<file path="src/rtl/matmul_pkg.sv">
// Shared types and constant helpers for the matrix-multiply engine.
package matmul_pkg;

    typedef enum logic [2:0] {
        S_IDLE  = 3'd0,
        S_FILL  = 3'd1,
        S_MAC   = 3'd2,
        S_WRITE = 3'd3,
        S_DONE  = 3'd4
    } state_t;

    // Width needed to hold a counter/index over x values; never below one bit.
    function automatic int cnt_width(input int x);
        if (x > 1) begin
            return $clog2(x);
        end else begin
            return 1;
        end
    endfunction

    // Accumulator width large enough that a K-term dot product cannot overflow.
    function automatic int acc_width(input int dw, input int k);
        return 2 * dw + $clog2(k) + 1;
    endfunction

    // Address width covering the largest of the three RAMs.
    function automatic int addr_width(input int m, input int k, input int n);
        int mx;
        mx = m * k;
        if (k * n > mx) begin
            mx = k * n;
        end
        if (m * n > mx) begin
            mx = m * n;
        end
        return cnt_width(mx);
    endfunction

    // Clamp a value to the range representable in dw bits (signed or unsigned).
    function automatic logic [63:0] sat_to_width(input logic signed [63:0] v,
                                                 input int dw, input bit sgn);
        logic signed [63:0] hi;
        logic signed [63:0] lo;
        logic signed [63:0] res;
        if (sgn) begin
            hi = (64'sd1 <<< (dw - 1)) - 64'sd1;
            lo = -(64'sd1 <<< (dw - 1));
        end else begin
            hi = (64'sd1 <<< dw) - 64'sd1;
            lo = 64'sd0;
        end
        if (v > hi) begin
            res = hi;
        end else if (v < lo) begin
            res = lo;
        end else begin
            res = v;
        end
        return res;
    endfunction

endpackage

</file>
<file path="src/rtl/matmul_engine_sp_ram.sv">
// Single-port RAM with synchronous 1-cycle read; contents are never reset.
// Addresses beyond DEPTH read as zero and never write.
module sp_ram #(
    parameter int WIDTH = 8,
    parameter int DEPTH = 16,
    parameter int AW    = 4
) (
    input  logic             clk,
    input  logic             we,
    input  logic [AW-1:0]    addr,
    input  logic [WIDTH-1:0] wdata,
    output logic [WIDTH-1:0] rdata
);

    localparam int IW = (DEPTH > 1) ? $clog2(DEPTH) : 1;

    logic [WIDTH-1:0] mem [DEPTH];
    logic [IW-1:0]    idx;
    logic             in_range;

    // Decode the storage index and whether the address lands inside the array.
    always_comb begin
        idx      = addr[IW-1:0];
        in_range = (int'(addr) < DEPTH);
    end

    // Write port.
    always_ff @(posedge clk) begin
        if (we && in_range) begin
            mem[idx] <= wdata;
        end
    end

    // Registered read port.
    always_ff @(posedge clk) begin
        if (in_range) begin
            rdata <= mem[idx];
        end else begin
            rdata <= '0;
        end
    end

endmodule

</file>
<file path="src/rtl/matmul_engine.sv">
// Self-sequencing C = A x B engine: owns operand/result RAMs, address
// generation, the MAC loop and a scaled, saturated readout path.
module matmul_engine
    import matmul_pkg::*;
#(
    parameter int DATA_WIDTH = 8,
    parameter int M          = 4,
    parameter int K          = 4,
    parameter int N          = 4,
    parameter bit SIGNED     = 1'b0,
    parameter int ACC_WIDTH  = acc_width(DATA_WIDTH, K),
    parameter int AW         = addr_width(M, K, N)
) (
    input  logic                         clk,
    input  logic                         rst,
    input  logic                         start,
    output logic                         busy,
    output logic                         done,
    input  logic                         wr_en,
    input  logic                         wr_sel,
    input  logic [AW-1:0]                wr_addr,
    input  logic [DATA_WIDTH-1:0]        wr_data,
    input  logic                         rd_en,
    input  logic [AW-1:0]                rd_addr,
    input  logic [$clog2(ACC_WIDTH)-1:0] out_shift,
    output logic                         rd_valid,
    output logic [ACC_WIDTH-1:0]         rd_data,
    output logic [DATA_WIDTH-1:0]        rd_data_sc
);

    localparam int IW = cnt_width(M);
    localparam int JW = cnt_width(N);
    localparam int KW = cnt_width(K);
    // Wide enough to hold the exact product in both signed and unsigned modes.
    localparam int PW = 2 * DATA_WIDTH + 2;

    state_t state, state_nx;
    logic [IW-1:0]        i_r;
    logic [JW-1:0]        j_r;
    logic [KW-1:0]        k_r;
    logic [ACC_WIDTH-1:0] acc_r;
    logic                 busy_r, done_r, rd_valid_r, rd_oor_r;

    logic                  idle, wr_go, rd_go, last_i, last_j, last_k;
    int                    k_issue;
    logic [AW-1:0]         a_addr, b_addr, c_addr;
    logic                  a_we, b_we, c_we;
    logic [DATA_WIDTH-1:0] a_q, b_q;
    logic [ACC_WIDTH-1:0]  c_q;

    logic signed [PW-1:0]           a_x, b_x, prod;
    logic signed [ACC_WIDTH+PW-1:0] prod_wide;
    logic [ACC_WIDTH-1:0]           prod_ext;

    logic signed [ACC_WIDTH:0] rd_x, rd_shifted;
    logic signed [63:0]        sh64;
    logic [63:0]               sat64;

    // Host access is only honoured while idle.
    always_comb begin
        idle   = (state == S_IDLE);
        wr_go  = idle && wr_en;
        rd_go  = idle && rd_en;
        last_i = (int'(i_r) == M - 1);
        last_j = (int'(j_r) == N - 1);
        last_k = (int'(k_r) == K - 1);
    end

    // Next-state logic of the sequencing FSM.
    always_comb begin
        state_nx = state;
        case (state)
            S_IDLE: begin
                if (start) begin
                    state_nx = S_FILL;
                end else begin
                    state_nx = S_IDLE;
                end
            end
            S_FILL:  state_nx = S_MAC;
            S_MAC: begin
                if (last_k) begin
                    state_nx = S_WRITE;
                end else begin
                    state_nx = S_MAC;
                end
            end
            S_WRITE: begin
                if (last_i && last_j) begin
                    state_nx = S_DONE;
                end else begin
                    state_nx = S_FILL;
                end
            end
            S_DONE:  state_nx = S_IDLE;
            default: state_nx = S_IDLE;
        endcase
    end

    // RAM addressing: host ports while idle, otherwise the k index being
    // prefetched (0 in FILL, k+1 during MAC) one cycle ahead of its use.
    always_comb begin
        if ((state == S_MAC) && !last_k) begin
            k_issue = int'(k_r) + 1;
        end else begin
            k_issue = 0;
        end
        if (idle) begin
            a_addr = wr_addr;
            b_addr = wr_addr;
            c_addr = rd_addr;
        end else begin
            a_addr = AW'(int'(i_r) * K + k_issue);
            b_addr = AW'(k_issue * N + int'(j_r));
            c_addr = AW'(int'(i_r) * N + int'(j_r));
        end
        a_we = wr_go && !wr_sel && (int'(wr_addr) < M * K);
        b_we = wr_go &&  wr_sel && (int'(wr_addr) < K * N);
        c_we = (state == S_WRITE);
    end

    // Exact product, extended per signedness, then widened to the accumulator.
    always_comb begin
        a_x       = {{(PW - DATA_WIDTH){SIGNED && a_q[DATA_WIDTH-1]}}, a_q};
        b_x       = {{(PW - DATA_WIDTH){SIGNED && b_q[DATA_WIDTH-1]}}, b_q};
        prod      = a_x * b_x;
        prod_wide = prod;
        prod_ext  = prod_wide[ACC_WIDTH-1:0];
    end

    // FSM state, status flags and read handshake registers.
    always_ff @(posedge clk) begin
        if (rst) begin
            state      <= S_IDLE;
            busy_r     <= 1'b0;
            done_r     <= 1'b0;
            rd_valid_r <= 1'b0;
            rd_oor_r   <= 1'b0;
        end else begin
            state      <= state_nx;
            busy_r     <= (state_nx == S_FILL) || (state_nx == S_MAC) ||
                          (state_nx == S_WRITE);
            done_r     <= (state_nx == S_DONE);
            rd_valid_r <= rd_go;
            rd_oor_r   <= rd_go && (int'(rd_addr) >= M * N);
        end
    end

    // Loop counters and the accumulator.
    always_ff @(posedge clk) begin
        if (rst) begin
            i_r   <= '0;
            j_r   <= '0;
            k_r   <= '0;
            acc_r <= '0;
        end else begin
            case (state)
                S_IDLE: begin
                    if (start) begin
                        i_r <= '0;
                        j_r <= '0;
                        k_r <= '0;
                    end
                end
                S_FILL: begin
                    acc_r <= '0;
                    k_r   <= '0;
                end
                S_MAC: begin
                    acc_r <= acc_r + prod_ext;
                    if (!last_k) begin
                        k_r <= k_r + KW'(1);
                    end
                end
                S_WRITE: begin
                    if (last_j) begin
                        j_r <= '0;
                        if (last_i) begin
                            i_r <= '0;
                        end else begin
                            i_r <= i_r + IW'(1);
                        end
                    end else begin
                        j_r <= j_r + JW'(1);
                    end
                end
                default: begin
                    k_r <= '0;
                end
            endcase
        end
    end

    // Readout: the C RAM output is only exposed on a valid in-range read,
    // then shifted and saturated down to the operand width.
    always_comb begin
        if (rd_valid_r && !rd_oor_r) begin
            rd_data = c_q;
        end else begin
            rd_data = '0;
        end
        rd_x       = {SIGNED && rd_data[ACC_WIDTH-1], rd_data};
        rd_shifted = rd_x >>> out_shift;
        sh64       = rd_shifted;
        sat64      = sat_to_width(sh64, DATA_WIDTH, SIGNED);
        rd_data_sc = sat64[DATA_WIDTH-1:0];
    end

    // Drive status outputs from their registers.
    always_comb begin
        busy     = busy_r;
        done     = done_r;
        rd_valid = rd_valid_r;
    end

    sp_ram #(.WIDTH(DATA_WIDTH), .DEPTH(M * K), .AW(AW)) u_ram_a (
        .clk(clk), .we(a_we), .addr(a_addr), .wdata(wr_data), .rdata(a_q)
    );

    sp_ram #(.WIDTH(DATA_WIDTH), .DEPTH(K * N), .AW(AW)) u_ram_b (
        .clk(clk), .we(b_we), .addr(b_addr), .wdata(wr_data), .rdata(b_q)
    );

    sp_ram #(.WIDTH(ACC_WIDTH), .DEPTH(M * N), .AW(AW)) u_ram_c (
        .clk(clk), .we(c_we), .addr(c_addr), .wdata(acc_r), .rdata(c_q)
    );

endmodule

</file>
<file path="config.mk">
export PLATFORM = ihp-sg13g2
export DESIGN_NAME = matmul_engine
export DESIGN_NICKNAME = d
export VERILOG_FILES = /design/src/rtl/matmul_pkg.sv /design/src/rtl/matmul_engine_sp_ram.sv /design/src/rtl/matmul_engine.sv
export SDC_FILE = /design/constraint.sdc
export NUM_CORES = 1
export LEC_CHECK = 0
export CORE_ASPECT_RATIO = 0.9
export CORE_MARGIN = 20
export CORE_UTILIZATION = 45
export CTS_BUF_LIST = sg13g2_buf_8
export DETAILED_ROUTE_END_ITERATION = 8
export DONT_BUFFER_PORTS = 1
export PLACE_DENSITY_LB_ADDON = 0.12
export SYNTH_ARGS = -nofsm -noshare
export SYNTH_HDL_FRONTEND = slang
export SYNTH_HIERARCHICAL = 1
export SYNTH_SLANG_ARGS = --single-unit
</file>
<file path="constraint.sdc">
create_clock -name clk -period 2.69 [get_ports clk]
set_input_delay 0.4035 -clock clk [delete_from_list [all_inputs] [get_ports clk]]
set_output_delay 0.4035 -clock clk [all_outputs]
set_load 0.02 [all_outputs]
</file>
==> results of run 1 <==
## per-layer routing
metal | vias up | share of wire (%) | wire (um) | GRT usage (%)
Metal2 | 9830 | 53 | 57300 | 20.3
Metal5 | - | 0.013 | 14 | 0
Metal3 | 283 | 45 | 48500 | 13.8
Metal4 | 3 | 1.6 | 1730 | 0.0844
Metal1 | 11200 | - | - | -
## flip-flops by register name (all words and copies together), names as in the netlist
name / cells
u_ram_a/mem: 128
rd_valid: 1
i_r: 2
u_ram_b/rdata: 8
u_ram_b/mem: 128
state: 3
k_r: 2
u_ram_a/rdata: 8
acc_r: 19
u_ram_c/rdata: 19
busy: 1
j_r: 2
u_ram_c/mem: 304
## stage by stage
step                      utilization [%]  setup slack, ns  setup TNS, ns
after floorplan                         -            0.183              0
after global placement               48.2          0.00836              0
after detailed placement             48.2          -0.0707         -0.403
after CTS                            50.0          0.00877              0
after global routing                 50.5           -0.133          -1.55
final                                50.5           0.0282              0
## final timing paths
kind	startpoint	to	slack, ns	depth (start not counted)
worst max-delay path	u_ram_b/rdata[0]	acc_r[13]	0.03	14
worst min register to register	u_ram_c/mem[12][7]	u_ram_c/mem[12][7]	0.32	1
worst max register to register	u_ram_b/rdata[0]	acc_r[13]	0.03	14
worst min-delay path	rst	acc_r[2]	0.08	1
## cell families after synthesis
kind of cell	after synthesis	synth area share (%)
muxes	720	26.8
DFF	625	51.0
and+or+nand+nor	523	7.61
AOI/OAI and AO/OA	335	5.68
buffers and inverters	326	5.98
xor gates and xnor gates	123	2.97
other	4	0.0483
## area by class of cell
type,count,area [um2]
Clock buffer,98,2310
Clock inverter,2,14.5
Fill cell,7175,65500
Inverter,57,314
Multi-Input combinational cell,1701,25900
Sequential cell,625,30600
Tie cell,625,4540
Timing Repair Buffer,361,3110
## what timing repair did
item | in CTS | in global routing
pin swaps | 13 | 71
setup buffers | 9 | 55
cloned | 0 | 0
gates resized for setup | 7 | 62
endpoints found under the setup margin | 17 | 73
## synthesized netlist by cell type, types with 32 or more instances
cell type	instances	area share [%]
and2_1	34	0.51
a21oi_1	64	0.97
dfrbpq_1	625	51
buf_4	34	0.82
buf_2	37	0.56
nor2_1	105	1.3
o21ai_1	117	1.8
nand4_1	32	0.58
nand2_1	178	2.1
xnor2_1	93	2.2
mux4_1	151	9.6
buf_8	53	2.1
inv_1	57	0.52
buf_1	141	1.7
mux2_1	569	17
a22oi_1	116	2.1
## report_power, final
| part | switching (mW) | internal (mW) | total (mW) |
|---|---|---|---|
| logic | 2.74 | 2.87 | 5.61 |
| clock network | 2.30 | 2.68 | 4.99 |
| registers | 0.557 | 14.5 | 15.0 |
==> results_dict.tcl, run 1 <==
set metrics [dict create \
    vias 21300 \
    yosys_warnings 6 \
    ir_drop_mv 13.7 \
    violations "max-fanout violations" \
    cts_max_path_buffers 3 \
    final_cells 3469 \
    finClkSkew_ns 0.0152 \
    yosysUniqueCellTypes 38 \
    synth-seq-area-share_pct 51.0 \
    syn2layout_area_growth_pct 11.3 \
    cp_num_buf_inv 0 \
    wire_per_inst_um 31.0 \
    finalHoldViolations 0 \
    antenna_cells 0 \
    ctsHtreeMaxLevel 4 \
    power_mw 25.6 \
    syn_area_per_cell_um2 22.6 \
    syn-cell-area_mm2 0.0601 \
    finalMaxSlewViolations 0 \
    rows 91 \
    setup_viol 0 \
    gp_congestion 0.500 \
    cp.required_ns 2.93 \
    syn-instance-count 2656 \
    nets 3494 \
    final_cell_mix "tiehi (625), dfrbpq_1 (612), mux2_1 (569), buf_1 (268), nand2_1 (170)" \
    min_period_over_period_pct 99.0 \
    fanout_violations 1 \
    max_freq_ghz 0.376 \
    vias_per_cell 6.15 \
    track_usage_pct 8.37 \
    clk_pin_slew_ns 0.03 \
    antenna_found_initial 0 \
    holdCritPathClass "in -> reg" \
    die_y_um 387 \
    ioPinCount 57 \
    cp_top_family "compound AO/OA/AOI/OAI gates" \
    tightestPinTransition_ns 0.967 \
    place_area_mm2 0.0638 \
    rsz0062_at_grt "yes" \
    hold_ws_ns 0.0752 \
    p_leak_nw 4450 \
    place_inst 3305 \
    cts_tree "done" \
    layout_commonest_cell "tiehi" \
    drtPass1Iterations 5 \
    drive_above_1_share_pct 7.21 \
    relSlewSlack_pct 61.4 \
    ctsRootBufferMaster "buf_8" \
    stdcell_area_mm2 0.0669 \
    cts.sinks 625 \
    cp-start-kind "register" \
    drc_errors 0 \
    grt_pass1_wl_um 164000 \
    grt_pass1_vias 22700 \
    finalCriticalPeriod_ns 2.66 \
    detail-route-antenna-nets 0 \
    arrival_ns 2.90 \
    synth_seq_cells 625 \
    critPathMaxFanout 7 \
    initial_utilization_pct 45.4 \
    overflow 0 \
    wl_um 108000 \
    grt_max_degree 33 \
    endpoint_kind "register" \
    drt_iter0_drc 899 \
    ys.flop_type "dfrbpq_1" \
    dieArea_mm2 0.164 \
    taps 0 \
    hold_buffers 0 \
    outcome "finished with violations" \
    drv_cap 0 \
    clk_latency_ns 0.39 \
    max_stage_delay_ns 0.31 \
    cts_made_buffers 96 \
    hpwlAfterDp_um 79500 \
    portBuffers 0 \
    path_cells "nand2_2, xnor2_1, xnor2_1, xor2_1, xor2_1, mux2_1, a221oi_1, or4_1, nand4_1, a21oi_2, a22oi_1, or2_1, a21o_1, a221oi_1" \
    die_x_um 425 \
    coreArea_mm2 0.132 \
    slowest_stage "a221oi_1" \
    critPathKind "reg -> reg" \
    power.density_mw_per_mm2 383 \
]
No activity file was read; power rests on OpenSTA's default activity.
==> inputs of run 2 (changes only) <==
TNS_END_PERCENT = 30   (was unset)
clock period = 3 ns   (was 2.69 ns; I/O delays follow)
==> results_dict.tcl, run 2 (synthesis results as in run 1) <==
set metrics [dict create \
    outcome "finished with violations" \
    violations "max-fanout violations" \
    clk_pin_slew_ns 0.04 \
    final_cell_mix "dfrbpq_1 (625), tiehi (625), mux2_1 (569), buf_1 (229), nand2_1 (176)" \
    gp_congestion 0.509 \
    portBuffers 0 \
    drt_iter0_drc 923 \
    ir_drop_mv 14.5 \
    grt_pass1_vias 22600 \
    dieArea_mm2 0.164 \
    cts_max_path_buffers 3 \
    coreArea_mm2 0.132 \
    drive_above_1_share_pct 5.14 \
    power.density_mw_per_mm2 343 \
    hold_ws_ns 0.113 \
    setup_tns_ns 0 \
    cts_made_buffers 96 \
    setup_viol 0 \
    cts_tree "done" \
    syn2layout_area_growth_pct 9.63 \
    arrival_ns 3.10 \
    finClkSkew_ns 0.0155 \
    startpoint "u_ram_a/rdata[4]" \
    place_inst 3246 \
    detail-route-antenna-nets 0 \
    clk_latency_ns 0.39 \
    p_leak_nw 4510 \
    largest_reg_flops 304 \
    tightestPinTransition_ns 0.856 \
    min_period_over_period_pct 94.9 \
    antenna_found_initial 0 \
    nets 3413 \
    final_cells 3387 \
    die_y_um 387 \
    timing.rr.start "u_ram_a/rdata[4]" \
    vias 21200 \
    grt_max_degree 33 \
    endpoint_kind "register" \
    finalWorstSetupSlack_ns 0.152 \
    wl_um 107000 \
    track_usage_pct 8.37 \
    fanout_violations 1 \
    critPathKind "reg -> reg" \
    ioPinCount 57 \
    critPathMaxFanout 7 \
    fin_util_pct 49.7 \
    reg_top3 "u_ram_c/mem: 304 flops, u_ram_a/mem: 128 flops, u_ram_b/mem: 128 flops" \
    wire_per_inst_um 31.6 \
    ctsRootBufferMaster "buf_8" \
    cp-start-kind "register" \
    vias_per_cell 6.25 \
    finalMaxSlewViolations 0 \
    cp.required_ns 3.26 \
    place_area_mm2 0.0632 \
    largest_register "u_ram_c/mem" \
    rows 91 \
    drtPass1Iterations 4 \
    stdcell_area_mm2 0.0659 \
    ctsHtreeMaxLevel 4 \
    hold_start "rst" \
    taps 0 \
    holdCritPathClass "in -> reg" \
    cts.sinks 625 \
    n_fill_cell 7155 \
    rsz0062_at_grt "yes" \
    initial_utilization_pct 45.4 \
    hold_buffers 0 \
    hpwlAfterDp_um 79000 \
    relSlewSlack_pct 65.9 \
    post-place-ws_ns 0.0677 \
    finalHoldViolations 0 \
    antenna_cells 0 \
    power_mw 22.6 \
    drv_cap 0 \
    drc_errors 0 \
    grt_pass1_wl_um 163000 \
    die_x_um 425 \
    finalCriticalPeriod_ns 2.85 \
    max_freq_ghz 0.351 \
    overflow 0 \
]
## run 2: cell types whose count changed in the layout (fill, tap and decap cells not counted), moves of 6 or more
cell      previous run  this run
buf_2               62        42
nand2_1            170       176
buf_1              268       229
buf_4               14         4
dfrbpq_1           612       625
buf_8              115       102
dfrbpq_2            13         0
nand2_2             10         4
## run 2: final cells by class
type / count / area, um2 / share of cell area (%)
Multi-Input combinational cell: 1701 / 25900 / 39.3
Inverter: 57 / 312 / 0.474
Clock inverter: 2 / 23.6 / 0.0358
Sequential cell: 625 / 30600 / 46.5
Timing Repair Buffer: 280 / 2220 / 3.37
Tie cell: 625 / 4540 / 6.89
Clock buffer: 97 / 2290 / 3.47
## run 2: worst max-delay path: stages (launching register included)
cell and delay [ns]:
dfrbpq_1 0.24, buf_1 0.17, buf_1 0.16, nand2_1 0.14
o21ai_1 0.24, xnor2_1 0.12, a21oi_1 0.13, a22oi_1 0.13
xnor2_1 0.15, o21ai_1 0.20, a22oi_1 0.16, o21ai_1 0.15
a22oi_1 0.11, a221oi_1 0.17, buf_2 0.13, a21o_1 0.12
nand3_1 0.09, a22oi_1 0.09
## run 2: worst paths after layout
kind,end,slack (ns),cells past startpoint
max reg2reg,acc_r[17],0.15,17
max,acc_r[17],0.15,17
min reg2reg,u_ram_c/mem[2][11],0.32,1
min,acc_r[0],0.11,1
## run 2: what timing repair did
action / 4_1_cts / 5_1_grt
endpoints found under the setup margin: 0 / 77
gates resized for setup: 0 / 13
setup buffers: 0 / 42
## run 2: metal layers
metal	wire length [um]	track usage, %
Metal2	56000	20.1
Metal3	49200	14.0
Metal4	1940	0.00256
Metal5	3	0
## run 2: where the power goes
part,switching (mW),internal (mW)
combinational,2.33,2.31
clock,2.09,2.39
sequential,0.514,12.9
total,4.94,17.6
==> inputs of run 3 (changes only) <==
CTS_BUF_LIST = sg13g2_buf_8 sg13g2_buf_16   (was sg13g2_buf_8)
==> results_dict.tcl, run 3 (synthesis results as in run 1) <==
set metrics [dict create \
    wl_um 107000 \
    setup_viol 0 \
    timing.rr.start "u_ram_a/rdata[4]" \
    min_period_over_period_pct 94.2 \
    finalMaxSlewViolations 0 \
    finalCriticalPeriod_ns 2.83 \
    finalWorstSetupSlack_ns 0.173 \
    nets 3407 \
    cp.required_ns 3.21 \
    reg_top3 "u_ram_c/mem: 304 flops, u_ram_a/mem: 128 flops, u_ram_b/mem: 128 flops" \
    cts_max_path_buffers 3 \
    overflow 0 \
    tightestPinTransition_ns 0.840 \
    cp-start-kind "register" \
    finalHoldViolations 0 \
    violations "max-fanout violations" \
    drt_iter0_drc 1020 \
    drive_above_1_share_pct 4.97 \
    antenna_cells 0 \
    coreArea_mm2 0.132 \
    gp_congestion 0.509 \
    grt_pass1_vias 22600 \
    wire_per_inst_um 31.6 \
    seq_area_mm2 0.0306 \
    wl_metal3_um 49100 \
    die_x_um 425 \
    r2r_slack_ns 0.17 \
    max_freq_ghz 0.354 \
    finClkSkew_ns 0.0112 \
    taps 0 \
    whs_path_depth 1 \
    fanout_violations 1 \
    dieArea_mm2 0.164 \
    multi_input_area_mm2 0.0259 \
    vias 21100 \
    grt_max_degree 33 \
    final_cells 3381 \
    die_y_um 387 \
    final_cell_mix "dfrbpq_1 (625), tiehi (625), mux2_1 (569), buf_1 (225), nand2_1 (177)" \
    ctsRootBufferMaster "buf_16" \
    hold_buffers 0 \
    cts_made_buffers 96 \
    critPathMaxFanout 7 \
    dr_wl_metal4_um 2060 \
    critPathKind "reg -> reg" \
    outcome "finished with violations" \
    hpwlAfterDp_um 79000 \
    vias_per_cell 6.25 \
    p_leak_nw 4450 \
    clk_pin_slew_ns 0.02 \
    ir_drop_mv 19.0 \
    hold-path-endpoint "acc_r[0]" \
    endpoint_kind "register" \
    holdCritPathClass "in -> reg" \
    cts_tree "done" \
    antenna_found_initial 0 \
    fin_util_pct 51.3 \
    drtPass1Iterations 5 \
    track_usage_pct 8.36 \
    power_mw 25.3 \
    grt_pass1_wl_um 163000 \
    largest_reg_flops 304 \
    relSlewSlack_pct 66.5 \
    n_fill_cell 6973 \
    wl_metal2_um 55500 \
    ctsHtreeMaxLevel 4 \
    drc_errors 0 \
    cts.sinks 625 \
    drv_cap 0 \
    arrival_ns 3.04 \
    place_inst 3246 \
    portBuffers 0 \
    reg2reg_depth 17 \
    largest_register "u_ram_c/mem" \
    rows 91 \
    hold_start "rst" \
    post-place-ws_ns 0.0677 \
    initial_utilization_pct 45.4 \
    syn2layout_area_growth_pct 13.1 \
    clk_latency_ns 0.35 \
    detail-route-antenna-nets 0 \
    power.density_mw_per_mm2 373 \
    ioPinCount 57 \
    reg2reg_to "acc_r[17]" \
]
[run 3: worst max-delay path: stages (launching register included)]
cell      delay (ns)
dfrbpq_1        0.24
buf_1           0.18
buf_1           0.16
nand2_1         0.14
o21ai_1         0.24
xnor2_1         0.12
a21oi_1         0.13
a22oi_1         0.13
xnor2_1         0.15
o21ai_1         0.20
a22oi_1         0.16
o21ai_1         0.14
a22oi_1         0.11
a221oi_1        0.17
buf_2           0.13
a21o_1          0.12
nand3_1         0.09
a22oi_1         0.09
[run 3: area by class of cell]
class / count / area share, %
timing repair buffer: 274 / 3.20
clock inverter: 1 / 0.00801
multi-input combinational: 1701 / 38.1
tie: 625 / 6.68
inverter: 57 / 0.459
sequential: 625 / 45.1
clock buffer: 98 / 6.54
[run 3: worst max path at each step]
stage | cells after the start | end | startpoint | slack [ns]
finish | 17 | acc_r[17] | u_ram_a/rdata[4] | 0.17
global route | 14 | acc_r[13] | u_ram_a/rdata[2] | -0.007
detailed placement | 15 | acc_r[17] | u_ram_a/rdata[2] | 0.07
global placement | 9 | u_ram_c/mem[11][4] | state[2] | 0.16
CTS | 15 | acc_r[17] | u_ram_a/rdata[2] | 0.08
floorplan | 15 | acc_r[13] | u_ram_b/rdata[3] | 0.49
[run 3: power breakdown]
group | switching (mW) | total, mW | internal (mW)
clock network | 2.48 | 7.22 | 4.74
logic | 2.33 | 4.64 | 2.30
registers | 0.517 | 13.5 | 13.0
[run 3: metrics by stage]
step           instance area (um2)  hold WS, ns  setup TNS [ns]
6_report                     68000        0.168               0
5_1_grt                      68000        0.137        -0.00695
4_1_cts                      67600        0.127               0
3_5_place_dp                 63200        0.309               0
3_3_place_gp                 63200        0.304               0
2_1_floorplan                64600        0.289               0
[run 3: what timing repair did]
action	in CTS	in global routing
gates resized for setup	0	6
setup buffers	0	36
setup endpoints to repair	0	52
[run 3: per-layer routing]
metal	vias up	track usage, %	share of wire (%)
Metal1	11000	-	-
Metal5	-	0	0
Metal4	0	0.0716	1.9
Metal3	358	14.0	46
Metal2	9735	20.0	52
